### src/rtl/pipe_stall_ctrl.sv
`default_nettype none
// +-----------------------------------------------------------------------+
// | pipe_stall_ctrl: pipeline stall vector and multi-cycle divide FSM     |
// | Revision: 1.0                                                         |
// +-----------------------------------------------------------------------+
module pipe_stall_ctrl #(
   parameter logic [7:0] DIV_OP      = 8'h16,
   parameter logic [7:0] DIVU_OP     = 8'h17,
   parameter int         DIV_TIMEOUT = 40
) (
   input  logic       clk,
   input  logic       rst_n,
   input  logic       stallreq_id,
   input  logic [7:0] exe_aluop,
   input  logic       div_ready,
   input  logic       flush,
   output logic [3:0] stall,
   output logic       div_start,
   output logic       div_signed,
   output logic       div_abort,
   output logic       div_timeout,
   output logic       div_busy
);

   localparam logic [1:0] c_st_idle  = 2'b00;
   localparam logic [1:0] c_st_busy  = 2'b01;
   localparam logic [1:0] c_st_done  = 2'b10;
   localparam logic [7:0] c_cnt_last = 8'(DIV_TIMEOUT - 1);

   logic [1:0] r_state;
   logic [1:0] w_state_nxt;
   logic [7:0] r_cnt;
   logic [7:0] w_cnt_nxt;
   logic       r_timeout;
   logic       w_timeout_nxt;
   logic       w_is_div;

   assign w_is_div = (exe_aluop == DIV_OP) || (exe_aluop == DIVU_OP);

   always_comb begin
      w_state_nxt   = r_state;
      w_cnt_nxt     = r_cnt;
      w_timeout_nxt = r_timeout;
      stall         = 4'b0000;
      div_start     = 1'b0;
      div_abort     = 1'b0;
      case (r_state)
         c_st_idle: begin
            if (flush) begin
               stall = 4'b0000;
            end else if (w_is_div) begin
               stall       = 4'b1111;
               div_start   = 1'b1;
               w_cnt_nxt   = 8'd0;
               w_state_nxt = c_st_busy;
            end else if (stallreq_id) begin
               stall = 4'b0111;
            end
         end
         c_st_busy: begin
            if (flush) begin
               div_abort   = 1'b1;
               w_state_nxt = c_st_idle;
            end else begin
               stall     = 4'b1111;
               w_cnt_nxt = r_cnt + 8'd1;
               if (div_ready) begin
                  w_state_nxt = c_st_done;
               end else if (r_cnt == c_cnt_last) begin
                  w_timeout_nxt = 1'b1;
                  w_state_nxt   = c_st_done;
               end
            end
         end
         // DONE releases the pipeline for one cycle and never restarts.
         c_st_done: w_state_nxt = c_st_idle;
         default:   w_state_nxt = c_st_idle;
      endcase
      // Outputs stay quiet while reset is held, regardless of inputs.
      if (!rst_n) begin
         stall     = 4'b0000;
         div_start = 1'b0;
         div_abort = 1'b0;
      end
   end

   always_ff @(posedge clk or negedge rst_n) begin
      if (!rst_n) begin
         r_state   <= c_st_idle;
         r_cnt     <= 8'd0;
         r_timeout <= 1'b0;
      end else begin
         r_state   <= w_state_nxt;
         r_cnt     <= w_cnt_nxt;
         r_timeout <= w_timeout_nxt;
      end
   end

   assign div_signed  = (exe_aluop == DIV_OP);
   assign div_busy    = (r_state == c_st_busy);
   assign div_timeout = r_timeout;

endmodule
`default_nettype wire

### config.mk
export PLATFORM = asap7
export DESIGN_NAME = pipe_stall_ctrl
export DESIGN_NICKNAME = d
export VERILOG_FILES = /design/src/rtl/pipe_stall_ctrl.sv
export SDC_FILE = /design/constraint.sdc
export NUM_CORES = 1
export LEC_CHECK = 0
export BUFFER_PORTS_ARGS = -buffer_cell BUFx3_ASAP7_75t_R
export CAP_MARGIN = 20
export CORE_ASPECT_RATIO = 1.2
export CORE_MARGIN = 1.5
export CORE_UTILIZATION = 52
export CORNER = TC
export DETAILED_ROUTE_END_ITERATION = 6
export GPL_ROUTABILITY_DRIVEN = 0
export HOLD_SLACK_MARGIN = 10.0
export PLACE_DENSITY = 0.84
export RECOVER_POWER = 50
export SYNTH_ARGS = -nofsm -noshare
export SYNTH_HDL_FRONTEND = slang
export SYNTH_SLANG_ARGS = --single-unit
### constraint.sdc
# times in ps, capacitances in fF
create_clock -name clk -period 300 [get_ports clk]
set_input_delay 45 -clock clk [delete_from_list [all_inputs] [get_ports clk]]
set_output_delay 45 -clock clk [all_outputs]
set_load 1 [all_outputs]
==> out/results.tsv, run 1 <==
metric	value	unit
Top cell by count, worst path	BUFx3	
top cell family by delay on the critical path	flip-flops	
IO Count	22	
Post-Route Skew	3.37	ps
Data arrival, critical path	240	ps
wirelength, routed	211	µm
CTS Root Buffer Type	BUFx2	
Slew @ Worst Pin	64.2	ps
Max Slew Vio Count	0	
DR vias	809	
critical-path cell list	BUFx3 -> INVx2 -> AND2x2 -> AND3x1 -> BUFx3	
Final ANT Viol Nets	0	
HP Class	in2async	
Core Util, Final	0.738	
top cells by area, synth	DFFASRHQNx1 39%, INVx1 6.2%, AOI21x1 5.5%	
setup_tns	0	ps
Final Hold Viols	0	
Die Footprint	56.5	µm²
TritonCTS sink count	11	
WHS	19.6	ps
fin crit period	285	ps
post-synth cell types	31	
Leak	10.8	nW
reg-to-reg startpoint	r_cnt[1]$_DFFE_PN0P_	
Crit. End Element	output port	
Post-route DRC	0	
wire per inst	1.43	µm
CTS tree	built	
cts bufs inserted	3	
adder-cell share of the synthesized area	0	
global-route wire length before repair	352	µm
area leader, netlist	DFFASRHQNx1	
synthesized area	10.6	µm²
clk buf depth	2	
core area	18.6	µm²
final period utilization	0.951	
RSZ-0062 raised after global routing	no	
syn avg cell area	0.129	µm²
WS Path Type	reg2out	
share of cells above drive strength 1	0.404	
Ys Warns	1	
Relative slew margins	0.799	
Setup-failing EPs final	0	
Die Ht	7.94	µm
largest family of logic cells by synthesized area	simple AND/OR/NAND/NOR gates	
MaxCap Viol Count	0	
DRT Pass-1 Iters	3	
most frequent cells in the layout	20 x BUFx3, 15 x INVx1, 11 x DFFASRHQNx1, 11 x TIEHIx1, 7 x BUFx2	
Worst path max stage delay	82	ps
Fmax achieved	3500	MHz
most common cell after layout, fill and taps aside	BUFx3	
Worst Path Max Fanout	6	
post-synthesis xor/xnor area fraction	0	
Cell Pwr Density	8320	nW/µm²
htree depth	1	
die span in x	7.12	µm
worst r2r path cells	4	
dpl hpwl	182	µm
area share of the largest cell type after synthesis	0.394	
Layout area overhead	29.8	%
Starting Density	0.569	
total gr overflow	0	
slowest CP cell	DFFASRHQNx1	
# diodes	0	
clock slew at reported path FFs	21	ps
IO buf count	21	
Worst Path Required	255	ps
Row Count	17	
sequential fraction of the synthesis area	0.394	
Skew-Pair Late Insertion Delay	40	ps
postcts setup bufs	0	
Synth Instances	82	
number of synthesized register bits	11	
outcome	complete, no violations	
Final nets	128	
Compound-Gate Fraction of Synth Area	0.222	
largest net degree at the start of global routing	16	
Via density	5.47	
initial drt markers	33	
worst flop-to-flop path endpoint	r_cnt[7]$_DFFE_PN0P_	
Max VDD drop	3380	µV
reg-to-reg slack, setup	39	ps
GRT Total Usage	0.0505	
area share of and/or/nand/nor cells after synthesis	0.255	
startpoint type of the worst setup path	register	
WP buf/inv	3	
vias in the first global route	781	
-- how the worst max path moves through the flow --
stage,cells past startpoint,from,endpoint
global placement,4,r_cnt[1]$_DFFE_PN0P_,r_cnt[7]$_DFFE_PN0P_
detailed placement,4,r_cnt[1]$_DFFE_PN0P_,r_cnt[7]$_DFFE_PN0P_
floorplan,4,r_cnt[1]$_DFFE_PN0P_,r_cnt[7]$_DFFE_PN0P_
CTS,5,r_state[0]$_DFFE_PN0P_,div_abort
global route,5,r_state[0]$_DFFE_PN0P_,div_abort
finish,5,r_state[0]$_DFFE_PN0P_,div_abort
-- synthesized netlist by cell type --
library cell	count
OAI22x1	1
OA33x2	1
AND5x1	1
NAND2x1	3
INVx2	2
AO221x1	1
INVx1	15
AO32x1	1
TIEHIx1	1
OR3x1	3
DFFASRHQNx1	11
AOI21x1	5
BUFx2	3
AND3x1	3
OR2x6	1
OR3x2	2
OAI21x1	3
OR4x2	1
AO21x2	1
AOI22x1	1
BUFx8	1
OA211x2	2
OR4x1	2
OA21x2	2
OR2x2	2
OR5x1	1
NOR2x1	3
AND2x2	5
BUFx6f	1
AO21x1	2
AND4x1	1
-- worst register-to-register path, stage by stage (launching register included) --
cell and delay (ps):
DFFASRHQNx1 82, OR4x1 54, OR4x1 52, OA33x2 42
AO21x2 25
-- layout make-up --
class,instances,area [µm²]
flip-flops and latches,11,4.17
tie cells,11,0.481
inverters,17,0.773
clock buffers,4,0.292
repair buffers,23,1.97
multi-input cells,48,5.04
fillers,106,4.87
well taps,34,0.991
-- logic make-up after synthesis --
family          count (synthesis)
other cells                     1
flops                          11
buf+inv                        22
compound gates                 20
simple gates                   28
-- flip-flops by register name, summed over array words and instances, names as in the netlist --
signal,count
div_timeout,1
r_state,2
r_cnt,8
-- metal layers --
layer  wire length, µm  vias up  share of wire  global-route usage
M5                  11        0          0.052              0.0280
M2                  66      418           0.31              0.0825
M3                 107       49           0.51               0.113
M1                   -      328              -                   -
M6                   0        0              0                   0
M7                   0        -              0                   0
M4                  25       14           0.12              0.0224
-- repair_timing --
item                      in CTS  in global routing
gates resized for setup        0                  0
hold buffers                   1                  0
hold endpoints to repair      11                  0
-- stage by stage --
stage               std cells  instance area (µm²)  power [mW]  setup WS, ps
floorplan                  92                 11.0      0.0814          53.0
finish                    148                 13.7       0.114          14.7
global placement          143                 13.4      0.0867          49.1
CTS                       148                 13.7       0.114          16.8
detailed placement        143                 13.4      0.0875          44.8
global route              148                 13.7       0.118          10.0
-- report_power, final --
part / total [mW] / internal [mW] / switching [mW]
sequential: 0.0533 / 0.0435 / 0.00981
combinational: 0.0336 / 0.0172 / 0.0164
clock: 0.0272 / 0.0135 / 0.0137
No activity file was read; power rests on OpenSTA's default activity.
==> inputs of run 2 (changes only) <==
--- a/config.mk
+++ b/config.mk
@@ -7,15 +7,18 @@
 export LEC_CHECK = 0
 export BUFFER_PORTS_ARGS = -buffer_cell BUFx3_ASAP7_75t_R
 export CAP_MARGIN = 20
+export CELL_PAD_IN_SITES_DETAIL_PLACEMENT = 0
+export CELL_PAD_IN_SITES_GLOBAL_PLACEMENT = 2
 export CORE_ASPECT_RATIO = 1.2
-export CORE_MARGIN = 1.5
-export CORE_UTILIZATION = 52
+export CORE_MARGIN = 3
+export CORE_UTILIZATION = 32
 export CORNER = TC
 export DETAILED_ROUTE_END_ITERATION = 6
 export GPL_ROUTABILITY_DRIVEN = 0
 export HOLD_SLACK_MARGIN = 10.0
-export PLACE_DENSITY = 0.84
+export PLACE_DENSITY = 0.83
 export RECOVER_POWER = 50
 export SYNTH_ARGS = -nofsm -noshare
 export SYNTH_HDL_FRONTEND = slang
 export SYNTH_SLANG_ARGS = --single-unit
+export TNS_END_PERCENT = 5
==> run 2 against run 1 <==
Utilization down 28 points. Worst setup slack better by 4.9 ps. Register-to-register slack improved by 2 ps. Combinational power barely moved. Hold slack better by 1.7 ps. Cell area rose by 2.0%. Flip-flop and latch count did not move. Clock power rose by 2%. Critical path depth decreased by 1. Via count rose by 3.7%. Critical endpoint is now stall[2]. Largest cell class unchanged.
==> out/results.tsv, run 2 (synthesized netlist as in run 1, its figures left out) <==
metric	value	unit
outcome	complete, no violations	
max FFs per register	8	
vias in the first global route	773	
MaxCap Viol Count	0	
post-CTS sizing	0	
Setup Slack @ Placement	44.2	ps
area occupied by registers	4.17	µm²
Cell Pwr Density	8180	nW/µm²
clock slew at reported path FFs	22	ps
IO Count	22	
initial drt markers	5	
dpl hpwl	221	µm
Die Ht	12.3	µm
GRT Total Usage	0.0239	
Layout area overhead	32.4	%
Slew @ Worst Pin	65.3	ps
Via density	5.31	
Row Count	22	
cts bufs inserted	3	
CTS tree	built	
reg-to-reg slack, setup	40	ps
Final ANT Viol Nets	0	
critical-path cell list	BUFx2 -> OAI21x1 -> OA211x2 -> BUFx3	
Worst Path Max Fanout	5	
global-route M2 utilization	0.0413	
Final nets	128	
Filler cells	180	
slowest CP cell	DFFASRHQNx1	
WP buf/inv	2	
# diodes	0	
Post-Route Skew	2.80	ps
die span in x	11.2	µm
area of the multi-input gates	5.04	µm²
Worst Path Required	255	ps
Skew-Pair Late Insertion Delay	40	ps
Relative slew margins	0.796	
Max Slew Vio Count	0	
total gr overflow	0	
HP Class	in2async	
clk buf depth	2	
Post-route DRC	0	
Starting Density	0.343	
wire per inst	1.67	µm
share of cells above drive strength 1	0.404	
Die Footprint	138	µm²
DR vias	839	
Largest Register	r_cnt	
M4 Use GR	0.0337	
CTS Root Buffer Type	BUFx2	
most common cell after layout, fill and taps aside	BUFx3	
wirelength, routed	264	µm
Crit. End Element	output port	
DRT Pass-1 Iters	4	
Fmax achieved	3570	MHz
Final Hold Viols	0	
Pwr Total	115	µW
WS Path Type	reg2out	
grt M3 use	0.0348	
top cell family by delay on the critical path	flip-flops	
Max VDD drop	3210	µV
RSZ-0062 raised after global routing	no	
Data arrival, critical path	235	ps
Worst path max stage delay	76	ps
setup_tns	0	ps
fin crit period	280	ps
final period utilization	0.935	
Setup-failing EPs final	0	
htree depth	1	
GR peak layer	M2	
Leak	10.8	nW
Core Util, Final	0.455	
largest net degree at the start of global routing	16	
Final WS setup	19.6	ps
TritonCTS sink count	11	
global-route wire length before repair	409	µm
core area	30.8	µm²
most frequent cells in the layout	19 x BUFx3, 15 x INVx1, 11 x DFFASRHQNx1, 11 x TIEHIx1, 8 x BUFx2	
IO buf count	21	
startpoint type of the worst setup path	register	
run 2: worst paths after layout:
kind / cells past startpoint / to / start
setup / recovery: 4 / stall[2] / r_state[0]$_DFFE_PN0P_
hold / removal: 2 / r_cnt[1]$_DFFE_PN0P_ / rst_n
setup reg to reg: 4 / r_cnt[7]$_DFFE_PN0P_ / r_cnt[1]$_DFFE_PN0P_
hold reg to reg: 2 / div_timeout$_DFFE_PN0P_ / div_timeout$_DFFE_PN0P_
max in group asynchronous: 2 / r_cnt[0]$_DFFE_PN0P_ / rst_n
min in group clk: 3 / r_state[1]$_DFFE_PN0P_ / div_ready
run 2: worst reg2reg max path, stage delays in order, from the launching register on:
cell,delay (ps)
DFFASRHQNx1,81
OR4x1,55
OR4x1,52
OA33x2,42
AO21x2,25
run 2: through the flow:
step	hold WS [ps]	area, µm²	instances
detailed placement	47.0	13.7	153
floorplan	23.8	11.0	92
finish	21.3	14.0	158
CTS	14.1	14.0	158
global placement	46.7	13.7	153
global route	20.4	14.0	158
run 2: repair_timing:
item	in CTS	in global routing
hold buffers	1	0
setup buffers	0	0
hold endpoints to repair	11	0
run 2: final cells by class:
class	count	share of cell area
Sequential cell	11	0.298
Timing Repair Buffer	23	0.140
Tap cell	44	0.0917
Tie cell	11	0.0344
Multi-Input combinational cell	48	0.360
Clock buffer	4	0.0208
Inverter	17	0.0552
run 2: where the power goes:
group	internal [mW]	switching [mW]	total, mW
clock	0.0135	0.0143	0.0278
combinational	0.0172	0.0166	0.0338
sequential	0.0434	0.00947	0.0529
run 2: per-layer routing:
layer  wire, µm  vias up
M7            0        -
M6            0        0
M5           12        0
M4           65        7
M3          100       45
M2           86      459
M1            -      328
==> inputs of run 3 (changes only) <==
--- a/config.mk
+++ b/config.mk
@@ -5,19 +5,21 @@
 export SDC_FILE = /design/constraint.sdc
 export NUM_CORES = 1
 export LEC_CHECK = 0
+export ABC_AREA = 1
 export BUFFER_PORTS_ARGS = -buffer_cell BUFx3_ASAP7_75t_R
 export CAP_MARGIN = 20
 export CELL_PAD_IN_SITES_DETAIL_PLACEMENT = 0
 export CELL_PAD_IN_SITES_GLOBAL_PLACEMENT = 2
 export CORE_ASPECT_RATIO = 1.2
 export CORE_MARGIN = 3
-export CORE_UTILIZATION = 32
+export CORE_UTILIZATION = 35
 export CORNER = TC
 export DETAILED_ROUTE_END_ITERATION = 6
 export GPL_ROUTABILITY_DRIVEN = 0
 export HOLD_SLACK_MARGIN = 10.0
-export PLACE_DENSITY = 0.83
+export PLACE_DENSITY = 0.86
 export RECOVER_POWER = 50
+export SLEW_MARGIN = 20
 export SYNTH_ARGS = -nofsm -noshare
 export SYNTH_HDL_FRONTEND = slang
 export SYNTH_SLANG_ARGS = --single-unit
==> run 3 against run 2 <==
Utilization increased by 1.8 points. Register-to-register slack better by 22 ps. Flip-flop and latch count unchanged. Fmax decreased by 1.0%. Clock power up 4%. Critical path type unchanged. Via count rose by 10%. Largest power group unchanged. Synthesized cell count is 32% higher. Power is 32% lower. Combinational power is 51% lower.
==> out/results.tsv, run 3 <==
metric	value	unit
Layout area overhead	26.9	%
top-count cell post-synth	NAND2x1	
WHS	31.0	ps
final period utilization	0.944	
worst flop-to-flop path endpoint	r_state[1]$_DFFE_PN0P_	
Post-Place Cells	185	
CTS tree	built	
Post-Route Skew	3.10	ps
Die Footprint	150	µm²
synthesized area	13.7	µm²
total gr overflow	0	
Max Slew Vio Count	0	
Final nets	157	
reg-to-reg slack, setup	62	ps
wirelength, routed	279	µm
top cells by area, synth	DFFASRHQNx1 30%, NAND2x1 15%, NOR2x1 9.6%	
Setup-failing EPs final	0	
Relative slew margins	0.745	
Worst Path Max Fanout	4	
worst r2r path cells	4	
Starting Density	0.373	
most frequent cells in the layout	25 x NAND2x1, 20 x BUFx3, 15 x NOR2x1	
cts bufs inserted	3	
cts-stage hold buffer count	1	
MaxCap Viol Count	0	
Final Hold Viols	0	
initial drt markers	6	
most common cell after layout, fill and taps aside	NAND2x1	
Post-Layout Cell Count	191	
CTS Root Buffer Type	BUFx2	
Filler cells	198	
Post-synth top cells	24 x NAND2x1, 15 x NOR2x1, 14 x INVx1	
core area	36.7	µm²
vias in the first global route	928	
wire per inst	1.46	µm
Fmax achieved	3530	MHz
Largest Register	r_cnt	
WHS Endpoint	r_state[0]$_DFFE_PN0P_	
post-synthesis xor/xnor area fraction	0.0117	
sequential fraction of the synthesis area	0.305	
IO Count	22	
Synth Instances	108	
Ys Warns	1	
Via density	4.85	
die span in x	11.7	µm
outcome	complete, no violations	
share of cells above drive strength 1	0.315	
adder-cell share of the synthesized area	0	
ys flop type	DFFASRHQNx1	
Cell Pwr Density	4490	nW/µm²
IO buf count	21	
Hold Path Stages	4	
WS Path Type	reg2out	
number of synthesized register bits	11	
Leak	12.6	nW
# diodes	0	
largest family of logic cells by synthesized area	simple AND/OR/NAND/NOR gates	
post-CTS sizing	0	
setup_tns	0	ps
Crit. End Element	output port	
Die Ht	12.9	µm
HP Class	in2reg	
Compound-Gate Fraction of Synth Area	0.127	
post-synth cell types	23	
postcts setup bufs	0	
htree depth	1	
reg-to-reg startpoint	r_cnt[0]$_DFFE_PN0P_	
DRT Pass-1 Iters	2	
global-route wire length before repair	438	µm
Slew @ Worst Pin	81.7	ps
clock slew at reported path FFs	22	ps
area share of and/or/nand/nor cells after synthesis	0.464	
fin crit period	283	ps
area leader, netlist	DFFASRHQNx1	
clk buf depth	2	
area share of the largest cell type after synthesis	0.305	
largest net degree at the start of global routing	14	
Row Count	24	
Skew-Pair Late Insertion Delay	41	ps
max FFs per register	8	
Final ANT Viol Nets	0	
Data arrival, critical path	238	ps
post-synthesis async set-or-reset flop share	1.00	
syn avg cell area	0.127	µm²
Final WS setup	16.7	ps
DR vias	927	
RSZ-0062 raised after global routing	no	
startpoint type of the worst setup path	register	
Worst Path Required	255	ps
TritonCTS sink count	11	
Max VDD drop	1350	µV
GRT Total Usage	0.0229	
Setup Slack @ Placement	63.0	ps
Worst Min Path Start	div_ready	
dpl hpwl	245	µm
Post-route DRC	0	
run 3: changes by cell type after synthesis, moves of 3 or more:
cell     delta
AND2x2      -3
NAND2x1    +21
NAND3x1     +6
NOR2x1     +12
NOR2x2      +4
OR3x1       -3
run 3: how the worst max path moves through the flow:
stage / from / to / slack [ps]
after floorplan: r_state[0]$_DFFE_PN0P_ / stall[3] / 74
after global placement: r_state[0]$_DFFE_PN0P_ / div_start / 65
after detailed placement: r_state[0]$_DFFE_PN0P_ / div_start / 63
after CTS: r_state[0]$_DFFE_PN0P_ / div_start / 14
after global routing: r_state[0]$_DFFE_PN0P_ / div_start / 7
final: r_state[0]$_DFFE_PN0P_ / div_start / 17
run 3: logic make-up after synthesis:
kind of cell / Yosys count
compound gates: 15
buf+inv: 22
xor+xnor: 1
flops: 11
simple gates: 58
other cells: 1
run 3: per-stage QoR:
stage	total power, mW	instance area [µm²]	util
after global placement	0.0500	17.2	0.467
final	0.0781	17.4	0.473
after detailed placement	0.0502	17.2	0.467
after floorplan	0.0447	14.1	-
after CTS	0.0793	17.5	0.477
after global routing	0.0819	17.4	0.473
run 3: final cells by class:
type | count | area [µm²] | area share
Clock buffer | 4 | 0.292 | 0.0168
Tap cell | 48 | 1.40 | 0.0805
Timing Repair Buffer | 24 | 2.04 | 0.117
Multi-Input combinational cell | 74 | 8.06 | 0.464
Inverter | 19 | 0.933 | 0.0537
Tie cell | 11 | 0.481 | 0.0277
Sequential cell | 11 | 4.17 | 0.240
run 3: metal layers:
metal / global-route usage / vias to the layer above / wire length [µm]
M2: 0.0373 / 488 / 86
M5: 0.0122 / 0 / 26
M3: 0.0465 / 31 / 135
M1: - / 386 / -
M7: 0 / - / 0
M6: 0 / 0 / 0
M4: 0.0159 / 22 / 30
run 3: where the power goes:
part | leakage, nW | switching [mW] | internal (mW)
registers | 1.70 | 0.00290 | 0.0296
clock network | 0.273 | 0.0155 | 0.0135
logic | 10.6 | 0.00851 | 0.00795
total | 12.6 | 0.0269 | 0.0511
run 3: critical path, cell delays in order (launching register included):
cell and delay [ps]:
DFFASRHQNx1 94, INVx3 22, NOR2x2 17, NAND3x1 28, NOR2x1 16, BUFx3 21
